`src/rtl/bnn_fc_engine.sv`:
```
// Binary fully-connected layer engine: streams input/weight words, accumulates
// XNOR-popcount per neuron, thresholds each neuron and tracks the argmax class.
module bnn_fc_engine #(
  parameter int IL     = 48,
  parameter int NWORD  = 54,
  parameter int NOUT   = 10,
  parameter int RLAT   = 1,
  parameter int THRESH = IL*NWORD/2,
  localparam int AW = ($clog2(IL*NWORD+1) > 1) ? $clog2(IL*NWORD+1) : 1,
  localparam int RW = ($clog2(NWORD) > 1) ? $clog2(NWORD) : 1,
  localparam int WW = ($clog2(NOUT*NWORD) > 1) ? $clog2(NOUT*NWORD) : 1,
  localparam int CW = ($clog2(NOUT) > 1) ? $clog2(NOUT) : 1
) (
  input  logic          iCLK,
  input  logic          iRST,
  input  logic          iSTART,
  input  logic [IL-1:0] iDATA,
  input  logic [IL-1:0] iWEIGHT,
  output logic [RW-1:0] oRADDR,
  output logic [WW-1:0] oWADDR,
  output logic          oREN,
  output logic          oBUSY,
  output logic          oDONE,
  output logic [NOUT-1:0] oDATA,
  output logic [CW-1:0] oCLASS,
  output logic [AW-1:0] oSCORE
);

  localparam int DW = ($clog2(RLAT+1) > 1) ? $clog2(RLAT+1) : 1;
  localparam logic [AW-1:0] THR = AW'(THRESH);

  typedef enum logic [1:0] {IDLE, RUN, DRAIN, DONE} stateT;

  stateT state, nextState;

  logic [RW-1:0] wordCnt;
  logic [CW-1:0] neuronCnt;
  logic [DW-1:0] drainCnt;
  logic [AW-1:0] acc, accNext, popCnt, maxSum;
  logic [CW-1:0] maxCls;
  logic [RLAT-1:0] pipeValid, pipeLast;
  logic [CW-1:0] pipeNeuron [RLAT];
  logic lastWord, lastIssue, alignValid, alignLast, newMax;
  logic [CW-1:0] alignNeuron;

  assign lastWord    = (wordCnt == RW'(NWORD-1));
  assign lastIssue   = lastWord && (neuronCnt == CW'(NOUT-1));
  assign alignValid  = pipeValid[RLAT-1];
  assign alignLast   = pipeLast[RLAT-1];
  assign alignNeuron = pipeNeuron[RLAT-1];
  assign popCnt      = AW'($countones(~(iDATA ^ iWEIGHT)));
  assign accNext     = acc + popCnt;
  assign newMax      = (alignNeuron == '0) || (accNext > maxSum);

  always_ff @(posedge iCLK) begin
    if (iRST) state <= IDLE;
    else      state <= nextState;
  end

  always_comb begin
    nextState = state;
    case (state)
      IDLE:    if (iSTART) nextState = RUN;
      RUN:     if (lastIssue) nextState = DRAIN;
      DRAIN:   if (drainCnt == DW'(RLAT-1)) nextState = DONE;
      DONE:    nextState = IDLE;
      default: nextState = IDLE;
    endcase
  end

  always_comb begin
    oREN   = (state == RUN);
    oBUSY  = (state == RUN) || (state == DRAIN);
    oDONE  = (state == DONE);
    oRADDR = '0;
    oWADDR = '0;
    if (state == RUN) begin
      oRADDR = wordCnt;
      oWADDR = WW'(neuronCnt) * WW'(NWORD) + WW'(wordCnt);
    end
  end

  // Counters sit at zero while idle, so a run always starts from word 0 of neuron 0.
  always_ff @(posedge iCLK) begin
    if (iRST) begin
      wordCnt   <= '0;
      neuronCnt <= '0;
      drainCnt  <= '0;
    end else begin
      drainCnt <= (state == DRAIN) ? drainCnt + DW'(1) : '0;
      if (state == RUN) begin
        if (!lastWord) begin
          wordCnt <= wordCnt + RW'(1);
        end else begin
          wordCnt <= '0;
          if (!lastIssue) neuronCnt <= neuronCnt + CW'(1);
        end
      end else if (state == IDLE) begin
        wordCnt   <= '0;
        neuronCnt <= '0;
      end
    end
  end

  // Tags travel alongside the memory reads so they line up with returned data.
  always_ff @(posedge iCLK) begin
    if (iRST) begin
      pipeValid <= '0;
      pipeLast  <= '0;
      for (int i = 0; i < RLAT; i++) pipeNeuron[i] <= '0;
    end else begin
      pipeValid[0]  <= (state == RUN);
      pipeLast[0]   <= (state == RUN) && lastWord;
      pipeNeuron[0] <= neuronCnt;
      for (int i = 1; i < RLAT; i++) begin
        pipeValid[i]  <= pipeValid[i-1];
        pipeLast[i]   <= pipeLast[i-1];
        pipeNeuron[i] <= pipeNeuron[i-1];
      end
    end
  end

  // Ties keep the lowest index; the final neuron publishes class/score directly.
  always_ff @(posedge iCLK) begin
    if (iRST) begin
      acc    <= '0;
      maxSum <= '0;
      maxCls <= '0;
      oDATA  <= '0;
      oCLASS <= '0;
      oSCORE <= '0;
    end else if (state == IDLE && iSTART) begin
      acc    <= '0;
      maxSum <= '0;
      maxCls <= '0;
    end else if (alignValid) begin
      acc <= alignLast ? '0 : accNext;
      if (alignLast) begin
        oDATA[alignNeuron] <= (accNext >= THR);
        if (newMax) begin
          maxSum <= accNext;
          maxCls <= alignNeuron;
        end
        if (alignNeuron == CW'(NOUT-1)) begin
          oCLASS <= newMax ? alignNeuron : maxCls;
          oSCORE <= newMax ? accNext : maxSum;
        end
      end
    end
  end

endmodule

```
`config.mk`:
```
export PLATFORM = asap7
export DESIGN_NAME = bnn_fc_engine
export DESIGN_NICKNAME = d
export VERILOG_FILES = /design/src/rtl/bnn_fc_engine.sv
export SDC_FILE = /design/constraint.sdc
export NUM_CORES = 1
export LEC_CHECK = 0
export BUFFER_PORTS_ARGS = -buffer_cell BUFx2_ASAP7_75t_R
export CAP_MARGIN = 40
export CORE_AREA = 2 2 15 15.2
export CORNER = BC
export DETAILED_ROUTE_END_ITERATION = 7
export DIE_AREA = 0 0 17 17.2
export MAX_ROUTING_LAYER = M5
export PLACE_DENSITY = 0.88
export SETUP_SLACK_MARGIN = 20.0
export SYNTH_ARGS = -nofsm -noshare
export SYNTH_HDL_FRONTEND = slang
export SYNTH_SLANG_ARGS = --single-unit
```
`constraint.sdc`:
```
# times in ps, capacitances in fF
create_clock -name iCLK -period 1240 [get_ports iCLK]
set_input_delay 248 -clock iCLK [delete_from_list [all_inputs] [get_ports iCLK]]
set_output_delay 248 -clock iCLK [all_outputs]
set_load 10 [all_outputs]
```
==> reports/metrics.csv, run 1 <==
metric,value,unit
DRT antenna net count,0,
vias in the first global route,6572,
most frequent cells in the layout,"145 x INVx1, 144 x BUFx2, 73 x DFFHQNx1",
final hold violations,0,
htree depth,3,
cell total after placement,974,
share of cells above drive strength 1,0.4340,
M4 wire length,263,µm
"Avg Cell Area, Syn",0.1214,µm²
HP Start,drainCnt,
Final GP Congestion,0.6483,
CP peak stage delay,53,ps
dpl cell area,103.7,µm²
sequential fraction of the synthesis area,0.2274,
starting DRC count in detailed routing,237,
Crit-path slowest cell,FAx1,
synthesized net count,915,
M3 WL,885,µm
post-synthesis instance total,771,
M3 Use GR,0.1486,
TritonCTS clock tree,done,
pre-CTS setup slack,169.5,ps
clock sink count,73,
most crowded layer after global routing,M2,
Post-CTS Resized,0,
Hold Path Cell Cnt,1,
CP arrival,1056,ps
Synth warnings,1,
clock buffer count from CTS,9,
Fill cells,794,
max cap viols,0,
f_max,0.9831,GHz
Setup-failing EPs final,0,
"top cells by area, synth","DFFHQNx1 23%, XNOR2x2 11%, FAx1 9.8%",
Core Area,167.3,µm²
crit-path max FO,16,
Final Critical Period,1017,ps
CP required,1279,ps
routed wire length,1939,µm
Antenna diodes,0,
"most used cell, CP",FAx1,
average via count per standard cell,6.960,
die span in y,17.20,µm
die width,17,µm
status,"complete, no violations",
# port buffers,143,
M2 GRT Util,0.1668,
Final WS setup,222.9,ps
post-synth cell types,43,
"Clk Latency, worst-skew pair",48,ps
maximum root-to-sink buffer count,2,
hold_buf cts,0,
R2R cell count,28,
CTS root buffer,BUFx4,
Worst Clk Skew,2.992,ps
RSZ-0062 raised after global routing,false,
Layout Nets,1033,
#FFs+latches synth,73,
area share of the largest cell type after synthesis,0.2274,
clk slew on worst S/H paths,19,ps
GR Util All Layers,0.1040,
io pins,144,
Worst Setup Path Type,primary input to flop,
FF-to-FF End,maxSum[9],
WL M2,650,µm
Avg WL per Cell,1.959,µm
Reg2Reg Launch Point,acc[0],
fin cells,990,
fin crit share,0.8203,
Post-CTS Setup Bufs,0,
largest net degree at the start of global routing,31,
setup_tns,0,ps
Overflow after GRT,0,
Mapped Area,93.62,µm²
DP HPWL,1594,µm
drt first pass iters,4,
Worst Hold Endpoint,drainCnt,
post-route cell area,106.9,µm²
worst slew pin tran,154.6,ps
DRC Markers,0,
Starting Density,0.5597,
Std-Cell Rows,48,
"setup slack, reg-to-reg",410,ps
relative slew slack,0.5169,
global-route wire length before repair,3097,µm
CP Launch Type,primary input,
Hold Crit Class,flop to flop,
total number of vias,6890,
Slew Limit Fails,0,
Critical Path End Type,flop,
grt M4 use,0.04110,
Area Overhead vs Synth,14.14,%
die area,292.4,µm²
"most common cell after layout, fill and taps aside",INVx1,
post-synth top area cell,DFFHQNx1,
==> flip-flops by register name, summed over array words and instances (netlist names) <==
name / count
neuronCnt: 4
alignLast: 1
oCLASS: 4
oDATA: 10
wordCnt: 6
oSCORE: 12
alignValid: 1
maxCls: 4
state: 2
drainCnt: 1
maxSum: 12
acc: 12
pipeNeuron: 4
==> final cells by class <==
class                   instances  area (µm²)  share of cell area
repair buffers                143       10.42             0.09756
well taps                      96       2.799             0.02620
flip-flops and latches         73       21.29              0.1992
clock buffers                  15       2.858             0.02674
inverters                     145       6.342             0.05935
multi-input cells             517       62.83              0.5879
clock inverters                 1      0.3208            0.003002
==> critical path: cells and delay by family <==
kind / cells / cell delay, ps
compound gates: 7 / 205
simple gates: 3 / 84
xor+xnor: 1 / 26
buf+inv: 7 / 97
fa+ha+maj: 11 / 387
==> cell usage after synthesis <==
master,n
AND2x2,41
AND3x1,30
AND3x2,1
AND4x1,10
AO211x2,1
AO21x1,26
AO221x1,8
AO222x2,1
AO22x1,13
AO32x1,6
AOI21x1,11
AOI221x1,4
AOI22x1,1
BUFx12f,1
BUFx2,29
BUFx3,1
BUFx4f,2
BUFx6f,2
BUFx8,1
DFFHQNx1,73
FAx1,45
INVx1,145
MAJx2,17
NAND2x1,25
NAND3x1,2
NOR2x1,30
NOR2x2,1
NOR3x1,4
OA211x2,37
OA21x2,27
OA22x2,1
OA31x2,1
OA33x2,1
OAI21x1,9
OR2x2,14
OR2x4,1
OR3x1,46
OR3x2,2
OR4x1,13
OR5x1,1
XNOR2x1,4
XNOR2x2,66
XOR2x2,17
==> per-layer routing <==
metal / vias to the layer above / share of wire
M1: 2667 / -
M2: 3640 / 0.34
M3: 474 / 0.46
M4: 109 / 0.14
M5: 0 / 0.072
M6: 0 / 0
M7: - / 0
==> metrics by stage <==
stage          hold slack (ps)    util
2_1_floorplan            35.82       -
3_3_place_gp             37.27  0.6199
3_5_place_dp             37.25  0.6199
4_1_cts                  37.65  0.6389
5_1_grt                  39.19  0.6389
6_report                 37.95  0.6389
==> worst max-delay path by stage <==
stage / start / to / slack, ps / cells past startpoint
after floorplan: iWEIGHT[0] / maxSum[8] / 232 / 30
after global placement: iDATA[0] / maxSum[8] / 183 / 29
after detailed placement: iDATA[0] / maxSum[1] / 169 / 29
after CTS: iDATA[0] / maxSum[3] / 222 / 29
after global routing: iWEIGHT[0] / maxSum[3] / 187 / 29
final: iDATA[0] / maxSum[9] / 223 / 29
==> kinds of logic (layout without fill, tap and decap cells) <==
kind of cell / Yosys count / in the layout / share of synthesized area
buffers and inverters: 181 / 304 / 0.1015
AO/OA/AOI/OAI: 147 / 147 / 0.1830
adder cells (fa/ha/maj): 62 / 62 / 0.1219
flip-flops: 73 / 73 / 0.2274
XOR/XNOR: 87 / 87 / 0.1497
AND/OR/NAND/NOR: 221 / 221 / 0.2165
Power of run 1 is not shown: default switching activity piles up to over one toggle a cycle in this logic, so the estimate is an artifact.
==> inputs of run 2 (changes only) <==
--- a/config.mk
+++ b/config.mk
@@ -5,12 +5,13 @@
 export SDC_FILE = /design/constraint.sdc
 export NUM_CORES = 1
 export LEC_CHECK = 0
+export ABC_AREA = 1
 export BUFFER_PORTS_ARGS = -buffer_cell BUFx2_ASAP7_75t_R
 export CAP_MARGIN = 40
-export CORE_AREA = 2 2 15 15.2
+export CORE_AREA = 2 2 15.4 15.6
 export CORNER = BC
 export DETAILED_ROUTE_END_ITERATION = 7
-export DIE_AREA = 0 0 17 17.2
+export DIE_AREA = 0 0 17.4 17.6
 export MAX_ROUTING_LAYER = M5
 export PLACE_DENSITY = 0.88
 export SETUP_SLACK_MARGIN = 20.0
==> constraint.sdc (replaced) <==
# times in ps, capacitances in fF
create_clock -name iCLK -period 955 [get_ports iCLK]
set_input_delay 191 -clock iCLK [delete_from_list [all_inputs] [get_ports iCLK]]
set_output_delay 191 -clock iCLK [all_outputs]
set_load 10 [all_outputs]
==> run 2 against run 1 <==
Compared with the run above:
- global-route usage about the same
- core utilization is 1.3 points higher
- synthesized cell count increased by 11%
- clock-buffer cell count down 3
- highest routed layer unchanged
==> reports/metrics.csv, run 2 <==
metric,value,unit,change
worst slew pin tran,165.2,ps,+10.58 ps
Crit-path slowest cell,FAx1,,
RSZ-0062 raised after global routing,true,,
"setup slack, reg-to-reg",188,ps,-222 ps
Hold Path Cell Cnt,1,,unchanged
final hold violations,0,,unchanged
synthesized net count,999,,+9.2%
Worst Setup Path Type,primary input to flop,,
Fill cells,890,,+12%
Reg2Reg Launch Point,acc[0],,
Worst Hold Endpoint,drainCnt,,
Final Critical Period,904.2,ps,
post-synth cell types,32,,-26%
vias in the first global route,7179,,+9.2%
cell total after placement,1070,,+9.9%
"Avg Cell Area, Syn",0.1191,µm²,-1.9%
maximum root-to-sink buffer count,2,,unchanged
"Top FF cell, synth",DFFHQNx1,,
largest registers,"acc: 12 flops, maxSum: 12 flops, oSCORE: 12 flops",,
CP arrival,937,ps,-119 ps
clk slew on worst S/H paths,16,ps,-2 ps
area share of the largest cell type after synthesis,0.2090,,-0.01833
f_max,1.106,GHz,
hold_buf cts,0,,unchanged
GR Util All Layers,0.1038,,-0.0001507
Std-Cell Rows,49,,+2.1%
CTS root buffer,BUFx4,,
Hold Crit Class,flop to flop,,
DRT antenna net count,0,,unchanged
htree depth,3,,unchanged
HP Start,drainCnt,,
max cap viols,0,,unchanged
status,"complete, no violations",,
fin crit share,0.9468,,
global-route wire length before repair,3255,µm,+5.1%
Overflow after GRT,0,,unchanged
fin cells,1090,,+10%
Layout Nets,1131,,+9.5%
"most used cell, CP",FAx1,,
Core Area,176.5,µm²,+5.5%
relative slew slack,0.4839,,-0.03307
FF-to-FF End,maxSum[0],,
uppermost routed layer,M5,,
TritonCTS clock tree,done,,
Final GP Congestion,0.6011,,-7.3%
clock buffer count from CTS,9,,unchanged
io pins,144,,unchanged
Slew Limit Fails,0,,unchanged
die width,17.40,µm,+2.4%
Synth warnings,1,,unchanged
most frequent cells in the layout,"168 x INVx1, 144 x BUFx2, 79 x NAND2x1",,
Critical Path End Type,flop,,
Avg WL per Cell,1.818,µm,-7.2%
Area Overhead vs Synth,12.97,%,
CP Launch Type,primary input,,
most frequent cells after synthesis,"168 x INVx1, 79 x NAND2x1, 73 x DFFHQNx1",,
Mapped Area,101.8,µm²,+8.8%
drt first pass iters,4,,unchanged
CP required,988,ps,-291 ps
average via count per standard cell,6.600,,-5.2%
WL M2,657,µm,+1.1%
R2R cell count,35,,+25%
Synth async-reset ratio,0,,unchanged
M3 WL,953,µm,+7.7%
die span in y,17.60,µm,+2.3%
"Clk Latency, worst-skew pair",48,ps,about the same
post-synth top area cell,DFFHQNx1,,
"most common cell after layout, fill and taps aside",INVx1,,
total number of vias,7194,,+4.4%
Starting Density,0.5770,,+0.01734
Worst Clk Skew,3.365,ps,+0.3732 ps
starting DRC count in detailed routing,98,,-59%
routed wire length,1982,µm,+2.2%
CP peak stage delay,56,ps,+3 ps
DRC Markers,0,,unchanged
DP HPWL,1715,µm,+7.6%
most frequent cell after synthesis,INVx1,,
clock sink count,73,,unchanged
sequential fraction of the synthesis area,0.2090,,-0.01833
post-synthesis instance total,855,,+11%
M4 wire length,262,µm,-0.38%
Setup-failing EPs final,0,,unchanged
Register Area,21.29,µm²,unchanged
die area,306.2,µm²,+4.7%
#FFs+latches synth,73,,unchanged
Antenna diodes,0,,unchanged
crit-path max FO,7,,-9
# port buffers,143,,unchanged
largest net degree at the start of global routing,25,,-19%
"top cells by area, synth","DFFHQNx1 21%, FAx1 9.0%, AOI21x1 7.8%",,
share of cells above drive strength 1,0.3387,,-0.09529
area of the multi-input gates,70.25,µm²,+12%
run 2: cell count changes in the layout (fill, tap and decap cells not counted), moves of 19 or more:
cell,delta
AOI21x1,+57
INVx1,+23
OR3x1,-46
OA211x2,-19
AO21x1,+20
XNOR2x2,-26
NAND3x1,+20
XOR2x2,+20
NOR2x1,+29
NAND2x1,+54
OAI21x1,+36
run 2: worst max path at each step:
| stage | slack [ps] | endpoint | startpoint |
|---|---|---|---|
| 6_report | 51 | maxSum[0] | iWEIGHT[4] |
| 5_1_grt | 18 | maxSum[0] | iWEIGHT[6] |
| 4_1_cts | 43 | maxSum[0] | iDATA[0] |
| 3_5_place_dp | -5 | oSCORE[4] | iDATA[0] |
| 3_3_place_gp | 14 | maxSum[3] | iDATA[0] |
| 2_1_floorplan | 43 | oSCORE[6] | iWEIGHT[0] |
run 2: metrics by stage:
| step | cell area, µm² | hold WS, ps | setup TNS, ps | utilization | setup WS [ps] |
|---|---|---|---|---|---|
| after global routing | 115.0 | 39.44 | 0 | 0.6519 | 18.46 |
| final | 115.0 | 37.36 | 0 | 0.6519 | 50.82 |
| after floorplan | 101.8 | 35.99 | 0 | - | 43.33 |
| after detailed placement | 113.1 | 37.58 | -62.32 | 0.6408 | -5.040 |
| after global placement | 112.8 | 37.21 | 0 | 0.6393 | 13.87 |
| after CTS | 114.6 | 37.90 | 0 | 0.6496 | 43.23 |
run 2: cells by family after synthesis:
logic type | share of synthesized area
xor+xnor | 0.1213
flops | 0.2090
simple gates | 0.2494
buf+inv | 0.1011
fa+ha+maj | 0.09278
compound gates | 0.2264
run 2: repair_timing:
item                       4_1_cts  5_1_grt
gates resized for setup          0        2
setup buffers                    0        4
setup endpoints to repair        0       32
run 2: routing by layer:
metal,track usage,vias to the layer above
M5,0.02617,0
M2,0.1575,3830
M1,-,2857
M4,0.04593,88
M3,0.1603,419
M6,-,0
M7,-,-
run 2: cell type report:
class                      count  share of cell area
clock inverter                 4            0.002788
clock buffer                  12             0.01065
sequential                    73              0.1850
timing repair buffer         152             0.09949
multi-input combinational    578              0.6106
inverter                     173             0.06654
tap                           98             0.02484
run 2: worst max-delay path, delay by kind of cell:
kind / cells / cell delay, ps
adders and majority gates: 8 / 321
buffers and inverters: 11 / 146
AOI/OAI and AO/OA: 8 / 128
and+or+nand+nor: 6 / 80
xor gates and xnor gates: 2 / 59
Power of run 2 is left out for the same reason.
==> inputs of run 3 (changes only) <==
--- a/config.mk
+++ b/config.mk
@@ -6,14 +6,15 @@
 export NUM_CORES = 1
 export LEC_CHECK = 0
 export ABC_AREA = 1
+export ABC_CLOCK_PERIOD_IN_PS = 955
 export BUFFER_PORTS_ARGS = -buffer_cell BUFx2_ASAP7_75t_R
-export CAP_MARGIN = 40
 export CORE_AREA = 2 2 15.4 15.6
 export CORNER = BC
 export DETAILED_ROUTE_END_ITERATION = 7
 export DIE_AREA = 0 0 17.4 17.6
 export MAX_ROUTING_LAYER = M5
 export PLACE_DENSITY = 0.88
+export RECOVER_POWER = 25
 export SETUP_SLACK_MARGIN = 20.0
 export SYNTH_ARGS = -nofsm -noshare
 export SYNTH_HDL_FRONTEND = slang
==> run 3 against run 2 <==
Compared with the run above:
- via count grew 0.61%
- first-iteration DRC count grew 20%
- critical endpoint is now oSCORE[0]
- sequential cell count unchanged
==> reports/metrics.csv, run 3 (synthesis results as in run 2) <==
metric,value,unit,change
"most common cell after layout, fill and taps aside",INVx1,,
crit-path max FO,7,,unchanged
die area,306.2,µm²,unchanged
die width,17.40,µm,unchanged
CP peak stage delay,56,ps,about the same
most frequent cells in the layout,"168 x INVx1, 144 x BUFx2, 77 x NAND2x1",,
"Clk Latency, worst-skew pair",48,ps,about the same
Final WS setup,59.07,ps,+8.250 ps
Fill cells,901,,+1.2%
dpl cell area,112.8,µm²,-0.23%
WL M2,661,µm,+0.61%
CP arrival,931,ps,-7 ps
global-route wire length before repair,3230,µm,-0.77%
TritonCTS clock tree,done,,
hold_buf cts,0,,unchanged
Hold Crit Class,flop to flop,,
status,"complete, no violations",,
Layout Nets,1136,,+0.44%
final hold violations,0,,unchanged
relative slew slack,0.3400,,-0.1438
worst slew pin tran,211.2,ps,+46.03 ps
total number of vias,7238,,+0.61%
area of the multi-input gates,70.36,µm²,+0.17%
Crit-path slowest cell,FAx1,,
starting DRC count in detailed routing,118,,+20%
maximum root-to-sink buffer count,2,,unchanged
GR Util All Layers,0.1035,,-0.0003247
die span in y,17.60,µm,unchanged
largest registers,"acc: 12 flops, maxSum: 12 flops, oSCORE: 12 flops",,
CP required,990,ps,+2 ps
clk slew on worst S/H paths,16,ps,about the same
Final Critical Period,895.9,ps,-8.250 ps
htree depth,3,,unchanged
Antenna diodes,0,,unchanged
io pins,144,,unchanged
average via count per standard cell,6.610,,+0.15%
Core Area,176.5,µm²,unchanged
DP HPWL,1717,µm,about the same
f_max,1.116,GHz,+0.92%
setup_tns,0,ps,unchanged
Worst Setup Path Type,primary input to flop,,
vias in the first global route,7050,,-1.8%
"setup slack, reg-to-reg",195,ps,+7 ps
Worst Clk Skew,3.491,ps,+0.1257 ps
CTS root buffer,BUFx4,,
Overflow after GRT,0,,unchanged
"most used cell, CP",FAx1,,
clock buffer count from CTS,9,,unchanged
Slew Limit Fails,0,,unchanged
share of cells above drive strength 1,0.3440,,+0.005322
M4 wire length,259,µm,-1.1%
RSZ-0062 raised after global routing,false,,
fin crit share,0.9381,,-0.008638
Critical Path End Type,flop,,
CP Launch Type,primary input,,
# port buffers,143,,unchanged
M3 WL,975,µm,+2.3%
routed wire length,1996,µm,+0.71%
Starting Density,0.5770,,unchanged
Area Overhead vs Synth,13.70,%,
Setup-failing EPs final,0,,unchanged
post-route cell area,115.8,µm²,+0.65%
drt first pass iters,5,,+1
pre-CTS setup slack,-5.924,ps,-0.8835 ps
DRT antenna net count,0,,unchanged
Register Area,21.29,µm²,unchanged
clock sink count,73,,unchanged
max cap viols,0,,unchanged
final core utilization,0.6561,,+0.004214
DRC Markers,0,,unchanged
largest net degree at the start of global routing,25,,unchanged
Std-Cell Rows,49,,unchanged
Final GP Congestion,0.6011,,unchanged
Avg WL per Cell,1.823,µm,+0.25%
[run 3: path summary, 6_finish.rpt]
path / startpoint / to / cells after the start
max: iWEIGHT[6] / oSCORE[0] / 35
min reg2reg: drainCnt / drainCnt / 1
min: drainCnt / drainCnt / 1
max reg2reg: acc[0] / oSCORE[0] / 35
[run 3: what timing repair did]
| action | in CTS | in global routing |
|---|---|---|
| endpoints found under the setup margin | 0 | 32 |
| gates resized for setup | 0 | 5 |
| setup buffers | 0 | 10 |
[run 3: routing by layer]
layer  GRT usage  vias to the layer above  part of all wire
M1             -                     2868                 -
M2        0.1588                     3874              0.33
M3        0.1578                      402              0.49
M4       0.04810                       94              0.13
M5       0.02431                        0             0.050
M6             -                        0                 0
M7             -                        -                 0
[run 3: worst max-delay path: cells and delay by family]
family	cells	cell delay [ps]
AOI/OAI and AO/OA	10	162
xor gates and xnor gates	1	25
adders and majority gates	8	324
buffers and inverters	11	151
and+or+nand+nor	5	64
[run 3: stage by stage]
| stage | hold slack, ps | cells |
|---|---|---|
| floorplan | 35.99 | 855 |
| global placement | 37.21 | 1069 |
| detailed placement | 37.58 | 1069 |
| CTS | 37.93 | 1085 |
| global route | 39.47 | 1095 |
| finish | 37.45 | 1095 |
[run 3: area by class of cell]
class,instances,share of cell area
repair buffers,157,0.1019
flip-flops and latches,73,0.1839
multi-input cells,578,0.6077
clock buffers,13,0.01360
inverters,173,0.06611
clock inverters,3,0.002141
well taps,98,0.02468
Power of run 3 is left out for the same reason.
